[src/rtl/sub_b_deser.sv]
// Serial-to-parallel capture stage: assembles MSB-first words from sub_a's
// framed bit stream and queues them in a show-ahead FIFO for top.
module sub_b_deser #(
    parameter int DW    = 8,
    parameter int DEPTH = 4
) (
    input  logic                     clk,
    input  logic                     rst_n,
    input  logic                     sub_a__sub_b__s1,
    input  logic                     ssub_b__sub_b__s1,
    input  logic                     top__sub_b__ready,
    input  logic                     top__sub_b__clr,
    output logic [DW-1:0]            sub_b__top__data,
    output logic                     sub_b__top__valid,
    output logic [$clog2(DEPTH):0]   sub_b__top__level,
    output logic                     sub_b__top__ovf,
    output logic                     sub_b__top__frm_err
);

    localparam int AW = $clog2(DEPTH);
    localparam int CW = $clog2(DW);

    typedef enum logic {IDLE, SHIFT} state_t;

    state_t          state, state_nx;
    logic [CW-1:0]   bit_cnt, bit_cnt_nx;
    // Only the low DW-1 bits are ever shifted up into a word, so the MSB is not stored.
    logic [DW-2:0]   shreg, shreg_nx;
    logic [DW-1:0]   push_word;
    logic            push, frm_set;

    logic [DW-1:0]   mem [DEPTH];
    logic [AW:0]     wr_ptr, rd_ptr, level;
    logic            valid, full, pop, wr_en, ovf_set;
    logic            ovf, frm_err;

    assign push_word = {shreg, sub_a__sub_b__s1};

    always_ff @(posedge clk or negedge rst_n) begin
        if (!rst_n) begin
            state   <= IDLE;
            bit_cnt <= '0;
            shreg   <= '0;
        end else begin
            state   <= state_nx;
            bit_cnt <= bit_cnt_nx;
            shreg   <= shreg_nx;
        end
    end

    always_comb begin
        state_nx   = state;
        bit_cnt_nx = bit_cnt;
        shreg_nx   = shreg;
        push       = 1'b0;
        frm_set    = 1'b0;
        case (state)
            IDLE: begin
                bit_cnt_nx = '0;
                if (ssub_b__sub_b__s1) begin
                    shreg_nx   = push_word[DW-2:0];
                    bit_cnt_nx = CW'(1);
                    state_nx   = SHIFT;
                end
            end
            SHIFT: begin
                if (ssub_b__sub_b__s1) begin
                    shreg_nx = push_word[DW-2:0];
                    if (bit_cnt == CW'(DW - 1)) begin
                        push       = 1'b1;
                        bit_cnt_nx = '0;
                    end else begin
                        bit_cnt_nx = bit_cnt + 1'b1;
                    end
                end else begin
                    frm_set    = (bit_cnt != '0);
                    bit_cnt_nx = '0;
                    state_nx   = IDLE;
                end
            end
            default: state_nx = IDLE;
        endcase
    end

    // A full FIFO still accepts a push when the head is popped in the same cycle.
    assign level   = wr_ptr - rd_ptr;
    assign valid   = (level != '0);
    assign full    = (level == (AW+1)'(DEPTH));
    assign pop     = valid & top__sub_b__ready;
    assign wr_en   = push & (~full | pop);
    assign ovf_set = push & full & ~pop;

    always_ff @(posedge clk) begin
        if (wr_en)
            mem[wr_ptr[AW-1:0]] <= push_word;
    end

    always_ff @(posedge clk or negedge rst_n) begin
        if (!rst_n) begin
            wr_ptr  <= '0;
            rd_ptr  <= '0;
            ovf     <= 1'b0;
            frm_err <= 1'b0;
        end else begin
            if (wr_en)
                wr_ptr <= wr_ptr + 1'b1;
            if (pop)
                rd_ptr <= rd_ptr + 1'b1;
            if (ovf_set)
                ovf <= 1'b1;
            else if (top__sub_b__clr)
                ovf <= 1'b0;
            if (frm_set)
                frm_err <= 1'b1;
            else if (top__sub_b__clr)
                frm_err <= 1'b0;
        end
    end

    assign sub_b__top__data    = valid ? mem[rd_ptr[AW-1:0]] : '0;
    assign sub_b__top__valid   = valid;
    assign sub_b__top__level   = level;
    assign sub_b__top__ovf     = ovf;
    assign sub_b__top__frm_err = frm_err;

endmodule

[config.mk]
export PLATFORM = asap7
export DESIGN_NAME = sub_b_deser
export DESIGN_NICKNAME = d
export VERILOG_FILES = /design/src/rtl/sub_b_deser.sv
export SDC_FILE = /design/constraint.sdc
export NUM_CORES = 1
export LEC_CHECK = 0
export BUFFER_PORTS_ARGS = -buffer_cell BUFx2_ASAP7_75t_R
export CAP_MARGIN = 40
export CORE_ASPECT_RATIO = 0.8
export CORE_MARGIN = 0.5
export CORE_UTILIZATION = 50
export CORNER = BC
export CTS_BUF_LIST = BUFx4_ASAP7_75t_R BUFx8_ASAP7_75t_R
export DETAILED_ROUTE_END_ITERATION = 10
export PLACE_DENSITY = 0.73
export SETUP_SLACK_MARGIN = 15.0
export SKIP_LAST_GASP = 1
export SYNTH_ARGS = -nofsm -noshare
export SYNTH_HDL_FRONTEND = slang
export SYNTH_SLANG_ARGS = --single-unit
[constraint.sdc]
# times in ps, capacitances in fF
create_clock -name clk -period 240 [get_ports clk]
set_input_delay 24 -clock clk [delete_from_list [all_inputs] [get_ports clk]]
set_output_delay 24 -clock clk [all_outputs]
set_load 3 [all_outputs]
Word-level counts from Yosys, hierarchy flattened
Memories as Yosys holds them, arrays and structs flattened. Index checks and enable logic that the tools add are counted.

$add $sub $neg: 4. Multipliers: 0. Bitwise logic cells: 8. Reductions and logical operators: 4. Shifts and indexed selects: 0. Equal/unequal tests: 2. Divide/modulo/power cells: 0. $lt $le $gt $ge: 0. Mux-type cells: 17.

Operator list (count): 1-bit two-way mux (12); 3-bit by 1-bit adder with 3-bit output, second input constant (3); 8-bit two-way mux (1); 7-bit two-way mux (1); 3-bit == test, second input constant (2); 3-bit two-way mux (2); 3-bit case mux with 2 select lines (1); 3-bit nonzero test (2); 1-bit AND (4); 2-bit nonzero test (2); 1-bit inverter (3); 3-bit subtractor (1); 1-bit OR (1).

Bits in read-only memories: 0. Memories kept: 1. Bits in registers: 19. Memory bits (writable): 32. Bits in latches: 0.

Memory list: mem (words 4, width 8, read ports 1, clocked after memory_dff 0, write ports 1, line 32) `logic [DW-1:0] mem [DEPTH];`.

Longest topological paths before layout
Gate-level depths: netlist of run 1.

Depth after elaboration: 7. Mapped depth: 8. Gate-level depth less buffers: 7.

Worst setup path after synthesis of run 1
Ideal clock, no wire load.

Path kind: flip-flop to flip-flop. Start: register rd_ptr[0]. End: memory mem[0][0]. Arrival: 224.8 ps. Slack: 0.1 ps. Data required time: 224.9 ps. Library setup time: 15.1 ps. Stages on the path, launching flop included: 9. Buffers on the path: 1. Cell sequence: DFFASRHQNx1 > INVx1 > NAND2x1 > FAx1 > XNOR2x2 > XNOR2x2 > BUFx2 > AOI21x1 > OA21x2.

Longest elaborated chain between the ends: 7. Elaborated cells between the ends (all ways): 9. Classes of those cells: 1 x add/sub; 1 x eq/ne; 2 x mux; 4 x bitwise; 1 x reduce/logical.

Ends and longest elaborated chain: start: declaration (line 33) `logic [AW:0] wr_ptr, rd_ptr, level;`; start signal: assignment (line 108) `rd_ptr <= rd_ptr + 1'b1;`; 3-bit subtractor (*) (line 86) `assign level = wr_ptr - rd_ptr;`; 3-bit nonzero test / 3-bit == test (equally long branches) (line 87, 88); 1-bit AND / 1-bit inverter (equally long branches) (line 89, 90); 1-bit OR (*) (line 90) `assign wr_en = push & (~full | pop);`; 1-bit AND (*) (line 90); 1-bit two-way mux (*) (line 94) `if (wr_en)`; 1-bit two-way mux (implied by the code) (*) (line 95) `mem[wr_ptr[AW-1:0]] <= push_word;`; end: declaration (line 32).

Mark *: on every way between the ends. The rest lies on a longest branch, timed or not.

Worst setup path after layout of run 1
Start: register rd_ptr[0]. End: output port sub_b__top__data[2].

Longest elaborated chain between the ends: 3. Elaborated cells between the ends (all ways): 4. Classes of those cells: 1 x add/sub; 1 x mux; 1 x reduce/logical; 1 x memory.

Ends and longest elaborated chain: 3-bit subtractor (line 86); 3-bit nonzero test (line 87) `assign valid = (level != '0);`; 8-bit two-way mux (*) (line 120) `assign sub_b__top__data = valid ? mem[rd_ptr[AW-1:0]] : '0;`; end: declaration (line 13) `output logic [DW-1:0] sub_b__top__data,`.

Marks and branches as above.

==> impl_results.md, run 1 <==
- I/O pins: 20
- Port buffer count: 19
- Post-layout min period: approximately 260 ps
- Setup CP Type: flip-flop to output pin
- H-tree Lvls: 2
- Reg2Reg Depth: 8
- Die area: ~100 µm²
- RSZ-0062 raised after global routing: true
- Leading cell type in the layout, fill and taps excluded: INVx1
- Critical-path maximum fanout: 6
- Setup TNS Final: -230 ps
- Routability cong.: between 0.5 and 0.6
- Fillers: 423
- Psw: 0.547 mW
- Clk_skew: around 3.8 ps
- Critical path, cell by cell: INVx2, NAND2x1, FAx1, XNOR2x2, XNOR2x2, OR2x2, OA21x2, BUFx6f
- Startpoint Class: flip-flop
- Seq pwr share: 0.269
- Wire per inst: 1.79 µm
- Hold depth: 3
- Final period utilization: 1.10
- First-pass GRT wire length: 1120 µm
- CP Launch Point: rd_ptr[0]
- Sw Ratio: 0.416
- Tot Pwr: 1.32 mW
- Hold Crit Start: ssub_b__sub_b__s1
- Overall Global Routing Usage: 0.0859
- Slew Limit Fails: 0
- Ys async rst share: 0.373
- Vias in the first global route: 2355
- Core Rows: 30
- Final setup viols: 10
- Commonest cells after routing, fill and taps aside: INVx1 (49), OA21x2 (40), DFFHQNx1 (32)
- Synthesis-stage register bit count: 51
- Reg-to-reg endpoint: mem[1][0]
- Worst-Skew Late Latency: 44 ps
- Critical Path End Type: output pin
- Peak supply drop: 7.20 mV
- Clk network pwr share: 0.116
- Placed instance count: 373
- Num CTS Buffers: 5
- Gr ovfl total: 0
- Gate power share: 0.616
- M3 Use GR: 0.158
- Drt pass-1 iters: 4
- Total internal power: 0.769 mW
- Class of the worst hold path: primary input to flip-flop
- Synth warn: 1
- Crit-path max cell delay: approximately 48 ps
- Max Fclk: around 3800 MHz
- GRT busiest layer: M2
- Initial Utilization: 0.507
- CP bufs+invs: 2
- HPWL after DPL: 510 µm
- Worst-margin pin slew: 88.9 ps
- Worst Setup Slack, final: -24.5 ps
- Clk sink count: 51
- Cell mode on critical path: XNOR2x2
- Syn_area_per_cell: approximately 0.15 µm²
- 1st-iter DRT viols: 25
- Status: finished, violations left
- Antenna Cells: 0
- Launch point of the worst reg-to-reg path: rd_ptr[0]
- Share of layout cells above drive strength 1: 0.444
- Core ar.: a little over 80 µm²
- Syn Inst Count: approximately 280
- Pwr dens: 28000 mW/mm²
- Synth unique cells: 29
- Clock transition at the registers of the reported paths: between 20 and 25 ps
- Final ANT Viol Nets: 0
- CTS root buf: BUFx4
- M4 Track Usage GR: 0.0271
- Cell family with the largest share of critical-path delay: XOR/XNOR gates
- Leak: 25.2 nW
- Mapped Area: around 41 µm²
- Flop2flop setup slack: 9 ps
- DR vias: around 2600
- Die Y: 9.15 µm
- Sequential cell area fraction in the yosys report: 0.398
- Clock Tree Buf Depth: 2
- Failing checks: negative setup slack
- Layout overhead on the synthesized area: 13.2%
- Rel. slew slack: 0.722
- Hold WS: around 2.3 ps
- Via density per instance: between 6 and 7
- Total of max-cap violations: 0
- Largest net degree at the start of global routing: 35
- Hold EP: shreg[0]
- WP data required: about 220 ps
- Final Hold Fails: 0
- DRC Markers: 0
- M2 usage: 0.225
- Layout Cells excl Fill: 389
- Prevailing post-synth register cell: DFFHQNx1
- WL final: about 700 µm
- Crit-path slowest cell: DFFASRHQNx1
- Dpl ws: 10.9 ps
- Die X: 11.2 µm
- Critical Path AT: 241 ps
- CTS tree: built
- Nets: 335
routing by layer:
layer / routed length, µm / share of wire / vias up
M5: 9 / 0.013 / 0
M4: 50 / 0.072 / 24
M1: - / - / 1023
M3: 321 / 0.46 / 110
M2: 316 / 0.45 / 1462
M6: 0 / 0 / 0
M7: 0 / 0 / -
state kept, by name, summed over array words and instances, names as in the netlist:
register             count
mem                     32
shreg                    7
bit_cnt                  3
rd_ptr                   3
wr_ptr                   3
state                    1
sub_b__top__frm_err      1
sub_b__top__ovf          1
cell type report:
| type | count | area (µm²) | share of cell area |
|---|---|---|---|
| Clock buffer | 5 | 0.510 | 0.0109 |
| Inverter | 49 | 2.17 | 0.0463 |
| Tap cell | 60 | 1.75 | 0.0373 |
| Multi-Input combinational cell | 160 | 21.0 | 0.447 |
| Clock inverter | 3 | 0.146 | 0.00310 |
| Timing Repair Buffer | 42 | 4.02 | 0.0857 |
| Sequential cell | 51 | 16.5 | 0.352 |
| Tie cell | 19 | 0.831 | 0.0177 |
power groups by stage:
stage / logic [mW] / clock network (mW) / registers, mW
2_1_floorplan: 0.591 / 0 / 0.362
3_3_place_gp: 0.687 / 0 / 0.363
3_5_place_dp: 0.691 / 0 / 0.364
4_1_cts: 0.784 / 0.155 / 0.354
5_1_grt: 0.838 / 0.163 / 0.356
6_report: 0.810 / 0.152 / 0.354
cell families (layout without fill, tap and decap cells):
| logic type | count (synthesis) | after routing | synth area share |
|---|---|---|---|
| compound gates | 108 | 108 | 0.368 |
| buf+inv | 70 | 99 | 0.0987 |
| flops | 51 | 51 | 0.398 |
| simple gates | 39 | 40 | 0.0857 |
| xor+xnor | 11 | 11 | 0.0429 |
| fa+ha+maj | 1 | 1 | 0.00492 |
| other cells | 1 | 19 | 0.00105 |
per-stage QoR:
stage | area [µm²] | util
after floorplan | 42.5 | -
after global placement | 45.0 | 0.550
after detailed placement | 45.0 | 0.550
after CTS | 46.7 | 0.571
after global routing | 47.0 | 0.574
final | 47.0 | 0.574
cell usage after synthesis, types with 5 or more instances:
library cell  number  area share
OA21x2            40       0.098
AOI211x1           9       0.038
XNOR2x2            9       0.035
DFFHQNx1          32        0.22
DFFASRHQNx1       19        0.17
AO211x2           24        0.13
INVx1             48       0.051
AOI21x1           11       0.031
BUFx2             13       0.023
OA211x2           18       0.051
NAND2x1           25       0.053
BUFx6f             5       0.018
worst max-delay path by stage:
stage	end	cells past startpoint
after floorplan	mem[1][0]	8
after global placement	mem[1][5]	8
after detailed placement	mem[1][4]	8
after CTS	sub_b__top__data[4]	8
after global routing	sub_b__top__data[2]	8
final	sub_b__top__data[2]	8
worst min-delay path, stage by stage:
cell,delay (ps)
BUFx2,12
INVx2,7
AO21x1,15
repair_timing:
action | 4_1_cts | 5_1_grt
hold buffers | 5 | 0
resized for setup | 17 | 2
pin swaps | 5 | 1
hold endpoints to repair | 22 | 0
endpoints found under the setup margin | 26 | 44
gates cloned | 1 | 0
setup buffers | 0 | 2
Power figures use the tool's default switching activity.
==> inputs of run 2 (changes only) <==
Settings changed: PLACE_DENSITY 0.73 to 0.71.
Clock period 240 ps to 279 ps, I/O delays scaled along.
==> impl_results.md, run 2 (synthesized netlist as in run 1, its figures left out) <==
- Initial Utilization: 0.507 (unchanged)
- Finished Cell Area: 46.8 µm² (was 47.0 µm²)
- Core ar.: 81.8 µm² (unchanged)
- Startpoint Class: flip-flop (unchanged)
- CTS tree: built (unchanged)
- Rel. slew slack: 0.737 (was 0.722)
- Die Y: 9.15 µm (unchanged)
- Critical Path End Type: output pin (unchanged)
- Final core occ: 0.572 (was 0.574)
- Die X: 11.2 µm (unchanged)
- Leak: 25.0 nW (was 25.2 nW)
- H-tree Lvls: 2 (unchanged)
- Clock transition at the registers of the reported paths: 24 ps (was 22 ps)
- Final period utilization: 0.978
- Worst-Skew Late Latency: 45 ps (was 44 ps)
- Setup TNS Final: 0 ps (was -230 ps)
- Setup CP Type: flip-flop to output pin (unchanged)
- Worst-margin pin slew: 84.1 ps (was 88.9 ps)
- Total of max-cap violations: 0 (unchanged)
- Pwr dens: 24300 mW/mm² (was 28000 mW/mm²)
- Routability cong.: 0.532 (was 0.541)
- 1st-iter DRT viols: 88 (was 25)
- Clock Tree Buf Depth: 2 (unchanged)
- Fillers: 413 (was 423)
- Tot Pwr: 1.14 mW (was 1.32 mW)
- Wire per inst: 1.81 µm (was 1.79 µm)
- Post-layout min period: 273 ps
- Vias in the first global route: 2340 (was 2355)
- Dpl ws: 19.1 ps (was 10.9 ps)
- Drt pass-1 iters: 4 (unchanged)
- M2 wire length: 308 µm (was 316 µm)
- GRT busiest layer: M2 (unchanged)
- Slew Limit Fails: 0 (unchanged)
- Largest register FFs: 32 (unchanged)
- Placed instance count: 367 (was 373)
- Gr ovfl total: 0 (unchanged)
- Final setup viols: 0 (was 10)
- Critical-path maximum fanout: 6 (unchanged)
- DRC Markers: 0 (unchanged)
- WL final: 694 µm (was 697 µm)
- Max Fclk: 3660 MHz
- Status: finished clean (was finished, violations left)
- M4 wire length: 38 µm (was 50 µm)
- M3 wire length: 337 µm (was 321 µm)
- Worst Setup Slack, final: 6.13 ps (was -24.5 ps)
- Leading cell type in the layout, fill and taps excluded: INVx1 (unchanged)
- Class of the worst hold path: primary input to flip-flop (unchanged)
- Core Rows: 30 (unchanged)
- RSZ-0062 raised after global routing: true (unchanged)
- Layout Cells excl Fill: 384 (was 389)
- Overall Global Routing Usage: 0.0855 (was 0.0859)
- Peak supply drop: 7.03 mV (was 7.20 mV)
- Final Hold Fails: 0 (unchanged)
- Die area: 102 µm² (unchanged)
- WP data required: 251 ps (was 216 ps)
- DR vias: 2539 (was 2619)
- Layout overhead on the synthesized area: 12.8% (was 13.2%)
- Via density per instance: 6.61 (was 6.73)
- M2 usage: 0.219 (was 0.225)
- Critical Path AT: 245 ps (was 241 ps)
- Largest net degree at the start of global routing: 36 (was 35)
- M4 Track Usage GR: 0.0199 (was 0.0271)
- Port buffer count: 19 (unchanged)
- First-pass GRT wire length: 1110 µm (was 1120 µm)
- Nets: 330 (was 335)
- Clk sink count: 51 (unchanged)
- Num CTS Buffers: 5 (unchanged)
- Placed Area: 44.4 µm² (was 45.0 µm²)
- Antenna Cells: 0 (unchanged)
- Clk_skew: 4.39 ps (was 3.79 ps)
- Share of layout cells above drive strength 1: 0.444 (about the same)
- CTS root buf: BUFx4 (unchanged)
- HPWL after DPL: 501 µm (was 510 µm)
- Final ANT Viol Nets: 0 (unchanged)
- Hold WS: 1.25 ps (was 2.31 ps)
- Commonest cells after routing, fill and taps aside: INVx1 (47), OA21x2 (40), DFFHQNx1 (32) (was INVx1 (49), OA21x2 (40), DFFHQNx1 (32))
- M3 Use GR: 0.163 (was 0.158)
- I/O pins: 20 (unchanged)
[run 2: report_power, final]
| group | internal (mW) | total, mW | switching [mW] |
|---|---|---|---|
| Clock | 0.0501 | 0.146 | 0.0956 |
| Sequential | 0.282 | 0.303 | 0.0210 |
| Combinational | 0.328 | 0.686 | 0.358 |
[run 2: layout make-up]
type / count / area [µm²] / share of cell area
sequential: 51 / 16.5 / 0.353
tie: 19 / 0.831 / 0.0178
inverter: 49 / 2.17 / 0.0464
tap: 60 / 1.75 / 0.0374
timing repair buffer: 37 / 3.62 / 0.0773
clock buffer: 5 / 0.510 / 0.0109
multi-input combinational: 160 / 21.1 / 0.452
clock inverter: 3 / 0.248 / 0.00530
[run 2: metal layers]
metal / vias to the layer above / part of all wire
M6: 0 / 0
M3: 84 / 0.49
M2: 1420 / 0.44
M5: 0 / 0.013
M4: 22 / 0.055
M7: - / 0
M1: 1013 / -
[run 2: worst paths after layout]
kind	cells after the start	endpoint	slack, ps	start
max	8	sub_b__top__data[4]	6	rd_ptr[0]
min	3	mem[3][0]	1	sub_a__sub_b__s1
max reg2reg	8	wr_ptr[2]	23	rd_ptr[0]
min reg2reg	1	mem[3][3]	36	mem[3][3]
max in group asynchronous	4	sub_b__top__frm_err	228	rst_n
min in group asynchronous	3	shreg[1]	10	rst_n
[run 2: critical path, stage by stage, from the launching register on]
cell and delay (ps):
DFFASRHQNx1 48, INVx2 13, NAND2x2 8, FAx1 19, XNOR2x2 25, XNOR2x2 33
OR2x6 24, OA21x2 14, BUFx6f 13
[run 2: what timing repair did]
action	4_1_cts	5_1_grt
endpoints found under the setup margin	10	19
hold endpoints to repair	22	0
hold buffers	6	0
setup buffers	1	1
pin swaps	2	5
cloned	0	1
resized for setup	3	25
==> inputs of run 3 (changes only) <==
Clock period 279 ps to 274 ps, I/O delays scaled along.
==> impl_results.md, run 3 (synthesized netlist as in run 1, its figures left out) <==
- Largest net degree at the start of global routing: 35 (was 36)
- Clk sink count: 51 (unchanged)
- Final Hold Fails: 0 (unchanged)
- Nets: 337 (was 330)
- CTS tree: built (unchanged)
- Vias in the first global route: 2418 (was 2340)
- Finished Cell Area: 46.8 µm² (about the same)
- Critical Path AT: 242 ps (was 245 ps)
- 1st-iter DRT viols: 43 (was 88)
- Peak supply drop: 8.63 mV (was 7.03 mV)
- Layout overhead on the synthesized area: 12.8% (about the same)
- DRC Markers: 0 (unchanged)
- Wire per inst: 1.79 µm (was 1.81 µm)
- I/O pins: 20 (unchanged)
- Via density per instance: 6.76 (was 6.61)
- Multi-input logic area: 20.9 µm² (was 21.1 µm²)
- Class of the worst hold path: primary input to flip-flop (unchanged)
- Port buffer count: 19 (unchanged)
- Flop2flop setup slack: 11 ps (was 23 ps)
- Commonest cells after routing, fill and taps aside: INVx1 (49), OA21x2 (40), DFFHQNx1 (32) (was INVx1 (47), OA21x2 (40), DFFHQNx1 (32))
- Die Y: 9.15 µm (unchanged)
- Dpl ws: 26.8 ps (was 19.1 ps)
- Num CTS Buffers: 5 (unchanged)
- Routability cong.: 0.530 (was 0.532)
- M4 wire length: 45 µm (was 38 µm)
- Final setup viols: 0 (unchanged)
- Worst-margin pin slew: 96.7 ps (was 84.1 ps)
- Placed instance count: 368 (was 367)
- Psw: 0.481 mW (was 0.475 mW)
- Share of layout cells above drive strength 1: 0.447 (was 0.444)
- Status: finished clean (unchanged)
- Leak: 24.6 nW (was 25.0 nW)
- Slew Limit Fails: 0 (unchanged)
- WP data required: 247 ps (was 251 ps)
- Setup CP Type: flip-flop to output pin (unchanged)
- Layout Cells excl Fill: 391 (was 384)
- Initial Utilization: 0.507 (unchanged)
- Cell mode on critical path: XNOR2x2 (unchanged)
- CTS root buf: BUFx4 (unchanged)
- Largest register FFs: 32 (unchanged)
- Critical-path maximum fanout: 9 (was 6)
- Drt pass-1 iters: 2 (was 4)
- Final ANT Viol Nets: 0 (unchanged)
- Clk network pwr share: 0.120 (was 0.128)
- Rel. slew slack: 0.698 (was 0.737)
- Critical path, cell by cell: INVx1, NAND2x1, FAx1, XNOR2x2, XNOR2x2, OR2x6, OA21x2, BUFx2 (was INVx2, NAND2x2, FAx1, XNOR2x2, XNOR2x2, OR2x6, OA21x2, BUFx6f)
- Hold WS: 2.40 ps (was 1.25 ps)
- DR vias: 2643 (was 2539)
- Pwr dens: 24800 mW/mm² (was 24300 mW/mm²)
- M2 wire length: 300 µm (was 308 µm)
- Worst-Skew Late Latency: 43 ps (was 45 ps)
- HPWL after DPL: 488 µm (was 501 µm)
- Die X: 11.2 µm (unchanged)
- Crit-path slowest cell: DFFASRHQNx1 (unchanged)
- WL final: 700 µm (was 694 µm)
- Startpoint Class: flip-flop (unchanged)
- H-tree Lvls: 2 (unchanged)
- Fillers: 417 (was 413)
- Post-layout min period: 269 ps
- Max Fclk: ~3700 MHz
- Gate power share: 0.613 (was 0.604)
- Tot Pwr: 1.16 mW (was 1.14 mW)
- Core ar.: 81.8 µm² (unchanged)
- Leading cell type in the layout, fill and taps excluded: INVx1 (unchanged)
- Clock Tree Buf Depth: 2 (unchanged)
- RSZ-0062 raised after global routing: true (unchanged)
- Worst Setup Slack, final: 4.79 ps (was 6.13 ps)
- Total of max-cap violations: 0 (unchanged)
- Placed Area: 44.4 µm² (about the same)
- Critical Path End Type: output pin (unchanged)
- Gr ovfl total: 0 (unchanged)
- Die area: 102 µm² (unchanged)
- Clk_skew: 2.99 ps (was 4.39 ps)
- First-pass GRT wire length: 1130 µm (was 1110 µm)
- M3 wire length: 343 µm (was 337 µm)
- Final period utilization: 0.983
- Register Area: 16.5 µm² (unchanged)
- Seq pwr share: 0.266 (was 0.267)
- Total internal power: 0.678 mW (was 0.661 mW)
- Clock transition at the registers of the reported paths: 21 ps (was 24 ps)
- Overall Global Routing Usage: 0.0858 (was 0.0855)
- Antenna Cells: 0 (unchanged)
- Sw Ratio: 0.415 (was 0.418)
- Core Rows: 30 (unchanged)
- Crit-path max cell delay: 45 ps (was 48 ps)
run 3: cell count changes in the layout (fill, tap and decap cells not counted), moves of 2 or more:
cell and change:
INVx1 +2, BUFx6f -8, BUFx2 +7, BUFx3 +8
INVx2 -2
run 3: final cells by class:
cell class | instances | share of cell area
Multi-Input combinational cell | 159 | 0.447
Sequential cell | 51 | 0.353
Timing Repair Buffer | 45 | 0.0835
Inverter | 49 | 0.0461
Tap cell | 60 | 0.0374
Tie cell | 19 | 0.0178
Clock buffer | 5 | 0.0109
Clock inverter | 3 | 0.00405
run 3: layer usage:
metal | global-route usage | share of wire
M2 | 0.220 | 0.43
M7 | 0 | 0
M4 | 0.0207 | 0.064
M5 | 0.0182 | 0.016
M3 | 0.161 | 0.49
M6 | 0 | 0
run 3: power by group through the flow:
stage / Combinational (mW) / Sequential (mW) / Clock (mW)
after floorplan: 0.498 / 0.316 / 0
after global placement: 0.583 / 0.318 / 0
after detailed placement: 0.585 / 0.318 / 0
after CTS: 0.685 / 0.309 / 0.141
after global routing: 0.735 / 0.311 / 0.148
final: 0.711 / 0.309 / 0.140
run 3: path summary, 6_finish.rpt:
path	startpoint	end	cells past startpoint
worst max-delay path	rd_ptr[0]	sub_b__top__data[5]	8
worst min-delay path	sub_a__sub_b__s1	mem[3][0]	3
worst max register to register	rd_ptr[0]	mem[2][0]	10
worst min register to register	mem[3][5]	mem[3][5]	1
max in group asynchronous	rst_n	shreg[6]	3
min in group asynchronous	rst_n	sub_b__top__frm_err	3
run 3: what timing repair did:
item / 4_1_cts / 5_1_grt
resized for setup: 6 / 1
endpoints found under the setup margin: 10 / 10
pin swaps: 2 / 0
endpoints found under the hold margin: 22 / 3
setup buffers: 6 / 3
gates cloned: 1 / 0
hold buffers: 4 / 1
run 3: through the flow:
step,utilization,setup TNS (ps)
after global placement,0.543,0
final,0.572,0
after global routing,0.572,-8.04
after floorplan,-,0
after CTS,0.568,0
after detailed placement,0.543,0
run 3: worst max-delay path, delay by kind of cell (launching register included):
family | cells | cell delay (ps)
flip-flops | 1 | 45
adder cells (fa/ha/maj) | 1 | 18
XOR/XNOR | 2 | 55
AO/OA/AOI/OAI | 1 | 14
AND/OR/NAND/NOR | 2 | 34
buffers and inverters | 2 | 30
